<file path="src/rtl/frame_stack_if.sv">
// Frame-context bus between the control unit / register file and the call-frame stack.
// The master side issues push/pop and supplies frames; the slave side is the stack.
interface frame_stack_if #(
    parameter int FRAME_W = 256,
    parameter int PTR_W   = 4
);
    logic               push;
    logic               pop;
    logic               clr_err;
    logic [FRAME_W-1:0] frame_in;
    logic [FRAME_W-1:0] frame_out;
    logic               restore;
    logic               busy;
    logic [PTR_W:0]     depth;
    logic               full;
    logic               empty;
    logic               overflow;
    logic               underflow;
    logic               conflict;

    modport master (
        output push, pop, clr_err, frame_in,
        input  frame_out, restore, busy, depth, full, empty,
               overflow, underflow, conflict
    );

    modport slave (
        input  push, pop, clr_err, frame_in,
        output frame_out, restore, busy, depth, full, empty,
               overflow, underflow, conflict
    );
endinterface

</file>
<file path="src/rtl/frame_stack.sv">
// Call-frame context stack: saves register-file frames on push and replays them
// on pop, finishing each pop with a one-cycle restore strobe to the register file.
module frame_stack #(
    parameter int FRAME_W = 256,
    parameter int DEPTH   = 16,
    parameter int PTR_W   = 4
) (
    input  logic          clk,
    input  logic          reset,
    frame_stack_if.slave  bus
);
    typedef enum logic [1:0] {
        IDLE    = 2'd0,
        POP_RD  = 2'd1,
        POP_RST = 2'd2
    } state_t;

    localparam logic [PTR_W:0] FULL_CNT = (PTR_W + 1)'(DEPTH);

    // Sticky error flag indices
    localparam int ERR_OVF = 0;
    localparam int ERR_UNF = 1;
    localparam int ERR_CFL = 2;
    localparam int N_ERR   = 3;

    state_t             state_reg;
    logic [PTR_W:0]     sp_reg;
    logic [FRAME_W-1:0] frame_out_reg;
    logic               restore_reg;
    logic               busy_reg;
    logic [N_ERR-1:0]   err_reg;
    logic [N_ERR-1:0]   err_set;

    logic [FRAME_W-1:0] mem [DEPTH];

    logic in_idle;
    logic push_only;
    logic pop_only;
    logic full_w;
    logic empty_w;
    logic wr_en;
    logic rd_start;

    assign full_w    = (sp_reg == FULL_CNT);
    assign empty_w   = (sp_reg == '0);
    assign in_idle   = (state_reg == IDLE);
    assign push_only = bus.push & ~bus.pop;
    assign pop_only  = bus.pop & ~bus.push;

    assign wr_en    = in_idle & push_only & ~full_w;
    assign rd_start = in_idle & pop_only & ~empty_w;

    // Requests arriving while a pop is in flight are dropped without flagging.
    assign err_set[ERR_OVF] = in_idle & push_only & full_w;
    assign err_set[ERR_UNF] = in_idle & pop_only & empty_w;
    assign err_set[ERR_CFL] = in_idle & bus.push & bus.pop;

    // Frame storage is deliberately not reset so it maps onto block RAM.
    always_ff @(posedge clk) begin
        if (wr_en && !reset) begin
            mem[sp_reg[PTR_W-1:0]] <= bus.frame_in;
        end
    end

    always_ff @(posedge clk or posedge reset) begin
        if (reset) begin
            state_reg     <= IDLE;
            sp_reg        <= '0;
            frame_out_reg <= '0;
            restore_reg   <= 1'b0;
            busy_reg      <= 1'b0;
        end else begin
            restore_reg <= 1'b0;
            case (state_reg)
                IDLE: begin
                    if (wr_en) begin
                        sp_reg <= sp_reg + 1'b1;
                    end else if (rd_start) begin
                        sp_reg    <= sp_reg - 1'b1;
                        busy_reg  <= 1'b1;
                        state_reg <= POP_RD;
                    end
                end
                POP_RD: begin
                    // sp already points at the frame being returned
                    frame_out_reg <= mem[sp_reg[PTR_W-1:0]];
                    state_reg     <= POP_RST;
                end
                POP_RST: begin
                    restore_reg <= 1'b1;
                    busy_reg    <= 1'b0;
                    state_reg   <= IDLE;
                end
                default: begin
                    busy_reg  <= 1'b0;
                    state_reg <= IDLE;
                end
            endcase
        end
    end

    // A new error in the same cycle as clr_err keeps the flag set.
    genvar gi;
    generate
        for (gi = 0; gi < N_ERR; gi++) begin : g_err
            always_ff @(posedge clk or posedge reset) begin
                if (reset) begin
                    err_reg[gi] <= 1'b0;
                end else if (err_set[gi]) begin
                    err_reg[gi] <= 1'b1;
                end else if (bus.clr_err) begin
                    err_reg[gi] <= 1'b0;
                end
            end
        end
    endgenerate

    assign bus.frame_out = frame_out_reg;
    assign bus.restore   = restore_reg;
    assign bus.busy      = busy_reg;
    assign bus.depth     = sp_reg;
    assign bus.full      = full_w;
    assign bus.empty     = empty_w;
    assign bus.overflow  = err_reg[ERR_OVF];
    assign bus.underflow = err_reg[ERR_UNF];
    assign bus.conflict  = err_reg[ERR_CFL];
endmodule

</file>
<file path="src/flat_wrapper.sv">
// flat-port wrapper written by rule: the top's interface ports become plain ports
module frame_stack_flat 
#(
    parameter int FRAME_W = 256,
    parameter int DEPTH   = 16,
    parameter int PTR_W   = 4
)
  (clk, reset, bus_push, bus_pop, bus_clr_err, bus_frame_in, bus_frame_out, bus_restore, bus_busy, bus_depth, bus_full, bus_empty, bus_overflow, bus_underflow, bus_conflict);
  frame_stack_if #(.FRAME_W(FRAME_W), .PTR_W(PTR_W)) bus_i ();
  input  logic clk;
  input  logic reset;
  input wire logic [$bits(bus_i.push)-1:0] bus_push;
  input wire logic [$bits(bus_i.pop)-1:0] bus_pop;
  input wire logic [$bits(bus_i.clr_err)-1:0] bus_clr_err;
  input wire logic [$bits(bus_i.frame_in)-1:0] bus_frame_in;
  output wire logic [$bits(bus_i.frame_out)-1:0] bus_frame_out;
  output wire logic [$bits(bus_i.restore)-1:0] bus_restore;
  output wire logic [$bits(bus_i.busy)-1:0] bus_busy;
  output wire logic [$bits(bus_i.depth)-1:0] bus_depth;
  output wire logic [$bits(bus_i.full)-1:0] bus_full;
  output wire logic [$bits(bus_i.empty)-1:0] bus_empty;
  output wire logic [$bits(bus_i.overflow)-1:0] bus_overflow;
  output wire logic [$bits(bus_i.underflow)-1:0] bus_underflow;
  output wire logic [$bits(bus_i.conflict)-1:0] bus_conflict;
  assign bus_i.push = bus_push;
  assign bus_i.pop = bus_pop;
  assign bus_i.clr_err = bus_clr_err;
  assign bus_i.frame_in = bus_frame_in;
  assign bus_frame_out = bus_i.frame_out;
  assign bus_restore = bus_i.restore;
  assign bus_busy = bus_i.busy;
  assign bus_depth = bus_i.depth;
  assign bus_full = bus_i.full;
  assign bus_empty = bus_i.empty;
  assign bus_overflow = bus_i.overflow;
  assign bus_underflow = bus_i.underflow;
  assign bus_conflict = bus_i.conflict;
  frame_stack #(.FRAME_W(FRAME_W), .DEPTH(DEPTH), .PTR_W(PTR_W)) u_core (.clk(clk), .reset(reset), .bus(bus_i));
endmodule
</file>
<file path="config.mk">
export PLATFORM = ihp-sg13g2
export DESIGN_NAME = frame_stack_flat
export DESIGN_NICKNAME = d
export VERILOG_FILES = /design/src/rtl/frame_stack_if.sv /design/src/rtl/frame_stack.sv /design/src/flat_wrapper.sv
export SDC_FILE = /design/constraint.sdc
export NUM_CORES = 2
export LEC_CHECK = 0
export ABC_AREA = 1
export BUFFER_PORTS_ARGS = -buffer_cell sg13g2_buf_2
export CELL_PAD_IN_SITES_DETAIL_PLACEMENT = 1
export CELL_PAD_IN_SITES_GLOBAL_PLACEMENT = 1
export CORE_UTILIZATION = 30
export DETAILED_ROUTE_END_ITERATION = 12
export PLACE_DENSITY_LB_ADDON = 0.05
export SLEW_MARGIN = 15
export SYNTH_ARGS = -nofsm -noshare
export SYNTH_HDL_FRONTEND = slang
export SYNTH_SLANG_ARGS = --single-unit
</file>
<file path="constraint.sdc">
create_clock -name clk -period 6.5 [get_ports clk]
set_input_delay 0.325 -clock clk [delete_from_list [all_inputs] [get_ports clk]]
set_output_delay 0.325 -clock clk [all_outputs]
set_load 0.02 [all_outputs]
</file>
# Yosys cells after proc, flatten, opt, wreduce, memory -nomap -nowiden
# Memory sizes are Yosys's and may differ from the RTL's. A register that Yosys moved wholly into a read port is not among the register bits.
# Cells that the tools add are included.
# totals
register_bits	12
ramBits	4096
in_bits	261
out_inout_bits	268
memories	1
# op_classes
addsub	2
eq_ne	5
n_mux	15
n_bitwise	15
n_reduce_logical	11
# mem_list
name	words	word_bits	read_ports	rd_ports_with_merged_regs	write_ports	line_no	rtl
u_core.mem	16	256	1	1	1	frame_stack.sv:34	logic [FRAME_W-1:0] mem [DEPTH];
# ops
cell	n
1-bit AND	10
5-bit two-way mux	2
1-bit two-way mux	9
2-bit nonzero test	4
5-bit by 1-bit adder with 5-bit output, second input constant	1
5-bit equality test, second input constant	1
5-bit zero test	1
1-bit inverter	5
5-bit by 1-bit subtractor with 5-bit output, second input constant	1
2-bit two-way mux	2
2-bit != test, second input constant	2
2-bit case mux with 2 select lines	1
2-bit AND reduction	2
3-bit AND reduction	1
2-bit by 1-bit equality test with 1-bit output, second input constant	1
2-bit equality test, second input constant	1
2-bit zero test	1
1-bit case mux with 2 select lines	1
1-bit logical AND	1
1-bit zero test	1

# Depth between registers and ports, before layout
# logic_depth
depth_word	7
ltp_mapped	16

# Worst setup path after synthesis
# OpenSTA, ideal clock, no wires.
# synth_timing
path_kind	register -> register
start	register u_core.sp_reg[2], in the netlist u_core.bus.depth[2]
end	memory u_core.mem[3][241]
setup_time_ps	126
arrival_time_ps	1369
required_ps	6374
slack_ps	5005
path_stages_with_launch	17
synth_period_minus_slack_ps	1495
path_cell_list	dfrbpq_1 buf_8 nor2_2 buf_8 nand3_1 buf_4 nand2_2 nor2_2 buf_8 buf_16 nand3_1 buf_4 buf_16 buf_16 buf_8 nand2_2 o21ai_1
# synth_between
elab_chain_cells	6
# synth_rtl
item	line_no	rtl
start: declaration	frame_stack.sv:27	logic [PTR_W:0] sp_reg;
start signal: assignment	frame_stack.sv:77	sp_reg <= sp_reg + 1'b1;
start signal: assignment	frame_stack.sv:79	sp_reg <= sp_reg - 1'b1;
5-bit equality test	frame_stack.sv:44	assign full_w = (sp_reg == FULL_CNT);
1-bit inverter	frame_stack.sv:50	assign wr_en = in_idle & push_only & ~full_w;
1-bit AND	frame_stack.sv:50	
1-bit logical AND	frame_stack.sv:60	if (wr_en && !reset) begin
1-bit two-way mux	frame_stack.sv:60	
1-bit two-way mux (not written as such)	frame_stack.sv:61	mem[sp_reg[PTR_W-1:0]] <= bus.frame_in;
end: declaration	frame_stack.sv:34	
# Several ways; a longest one is shown, not always the timed one.

==> run metrics <==
status complete, but fails checks; failing checks max-fanout violations; max FFs per register a little over 4000; Power Density 231 mW/mm2; RSZ-0062 raised after global routing false; Sw Ratio between 20 and 25%; CP Data Required Time around 7.0 ns; Setup crit end kind flip-flop; crit path kind flip-flop to flip-flop; clk root buf buf_16; Leak 48100 nW; Post-Syn Area approximately 0.36 mm2; number of nets in the layout roughly 26000; First DRT Iteration DRCs around 5200; die width 1130 um; Final GP Congestion between 0.4 and 0.5; post-DR wirelength/cell 37.9 um; initial core utilization between 30% and 40%; hold crit path type flip-flop to flip-flop; Max Cap Viol 0; hold_ws ~0.28 ns; Final Setup Violations 0; internal power approximately 0.073 W; Synth Register Bits 4364; Tmin final about 3.8 ns; setup bufs post-CTS 0; HPWL Detailed approximately 740000 um; Site Rows 288; Total Wirelength 973000 um; Vias/cell around 5.9; Cells after Synth about 19000; setup ws final about 2.7 ns; insertion delay to the later sink of the worst-skew pair about 0.62 ns; crit start category flip-flop; post-placement cell count between 20000 and 25000; Mean Syn Cell Area between 15 and 20 um2; max-fanout violation count 8; Sequential Power Share roughly 56%; post-route insts no fill 25700; WP data arrival 4.29 ns; Synth area leaders dfrbpq_1 (60%), o21ai_1 (10%), nand2_1 (8.2%), a22oi_1 (6.2%), buf_16 (3.6%); Ys Warns 1; worst relative slew slack 43.3%; Core Area about 1.2 mm2; Global Route Usage Sum roughly a tenth; Routed Antenna Nets 0; Tightest Pin Transition 1.42 ns; library cells used by synthesis 22; worst-case clock buffer depth 5; largest net degree at the start of global routing 17; worst vdd ir about 10000 uV; first-pass GRT wire length about 1400000 um; DRC 0; share of layout cells above drive strength 1 under 10%; setup TNS 0 ns; dpl ws 2.59 ns; post-synth top area share about three fifths; Vias between 150k and 200k; clk sinks around 4400; Final Hold Viols 0; CP Max Fanout 8; die area ~1.3 mm2; drt first pass iters 5; Overflow after GRT 0; net switching power about 0.024 W; period utilization between 50% and 60%; Fmax achieved 263 MHz; post-cts sizing count 0; pins over their slew limit 0; die height 1130 um; R2R setup slack 2.69 ns; CTS Buf Count about 740; CTS tree done; # IOs ~530; Logic pwr share ~17%; hold buffer count at cts between 300 and 400; H-tree depth 7; Area growth, synth to finish 17.9%; Layout Skew between 0.04 and 0.05 ns; sequential cell area fraction in the yosys report roughly 60%; initial antenna violation count 36; vias in the first global route ~170k; Tapcell Cnt 0; clock share of power 27.3%; clk slew on worst S/H paths roughly 0.03 ns; IO Port Bufs about 530; largest area contributor in the netlist dfrbpq_1
-- power by group through the flow --
stage                     clock network [W]  logic [W]  registers [W]
after floorplan                           0     0.0100         0.0539
after global placement                    0     0.0162         0.0549
after detailed placement                  0     0.0165         0.0549
after CTS                            0.0269     0.0167         0.0547
after global routing                 0.0280     0.0187         0.0554
final                                0.0266     0.0163         0.0545
-- layer usage --
metal | vias up | track usage, % | part of all wire (%) | routed length, um
Metal2 | 72100 | 20.7 | 49 | 477000
Metal3 | 754 | 17.9 | 50 | 490000
Metal5 | - | 0 | 0.034 | 334
Metal4 | 34 | 0.00158 | 0.58 | 5680
Metal1 | 78900 | - | - | -
-- final timing paths --
check                                       endpoint  cells after the start                start
setup reg to reg           u_core.bus.frame_out[251]                     17  u_core.bus.depth[0]
max in group asynchronous   u_core.bus.frame_out[80]                      8                reset
hold / removal                    u_core.bus.restore                      1  u_core.state_reg[0]
setup / recovery           u_core.bus.frame_out[251]                     17  u_core.bus.depth[0]
hold reg to reg                   u_core.bus.restore                      1  u_core.state_reg[0]
min in group asynchronous        u_core.bus.depth[1]                      3                reset
-- synth_stat cells, drive strengths merged --
cell,count
a21o,1
nor2,270
xnor2,3
dfrbpq,4364
nor3,258
a22oi,2049
buf,1885
tiehi,1
nand2b,1
nor2b,258
nand2,4112
nand3,22
o21ai,4103
a21oi,1282
inv,276
-- per-stage QoR --
step / area, um2 / power [W] / util (%)
3_3_place_gp: 380000 / 0.0711 / 32.0
5_1_grt: 421000 / 0.102 / 35.5
4_1_cts: 421000 / 0.0983 / 35.4
6_report: 421000 / 0.0974 / 35.5
2_1_floorplan: 387000 / 0.0639 / -
3_5_place_dp: 380000 / 0.0714 / 32.0
-- logic make-up after synthesis --
family | share of synthesized area (%)
simple gates | 10.4
flops | 59.9
xor+xnor | 0.0122
buf+inv | 9.76
compound gates | 19.9
other cells | 0.00203
-- layout make-up --
cell class | instances | area, um2
fill | 81900 | 766000
sequential | 4364 | 214000
multi-input combinational | 12400 | 108000
clock buffer | 781 | 35400
timing repair buffer | 3806 | 32100
tie | 4096 | 29700
inverter | 276 | 1510
antenna | 16 | 87.1
clock inverter | 3 | 21.8
-- worst max-delay path: stages, from the launching register on --
cell      delay (ns)
dfrbpq_1        0.25
nor2_2          0.21
buf_1           0.24
buf_1           0.23
buf_1           0.31
buf_1           0.29
buf_1           0.25
buf_1           0.21
buf_1           0.22
buf_1           0.24
buf_1           0.22
buf_1           0.21
buf_1           0.19
buf_1           0.21
a22oi_1         0.12
a21oi_1         0.10
nor3_1          0.07
a21oi_1         0.07
-- cells in the final DEF, fill, tap and decap left out, drive strengths merged --
| cell | n |
|---|---|
| nor2b | 258 |
| nand2 | 4112 |
| inv | 279 |
| dlygate4sd3 | 349 |
| xnor2 | 3 |
| buf | 4238 |
| a22oi | 2049 |
| a21oi | 1282 |
| tiehi | 4096 |
| dfrbpq | 4364 |
| nand3 | 22 |
| nor3 | 258 |
| nor2 | 270 |
| nand2b | 1 |
| o21ai | 4103 |
| a21o | 1 |
| antennanp | 16 |
Power figures use the tool's default switching activity.
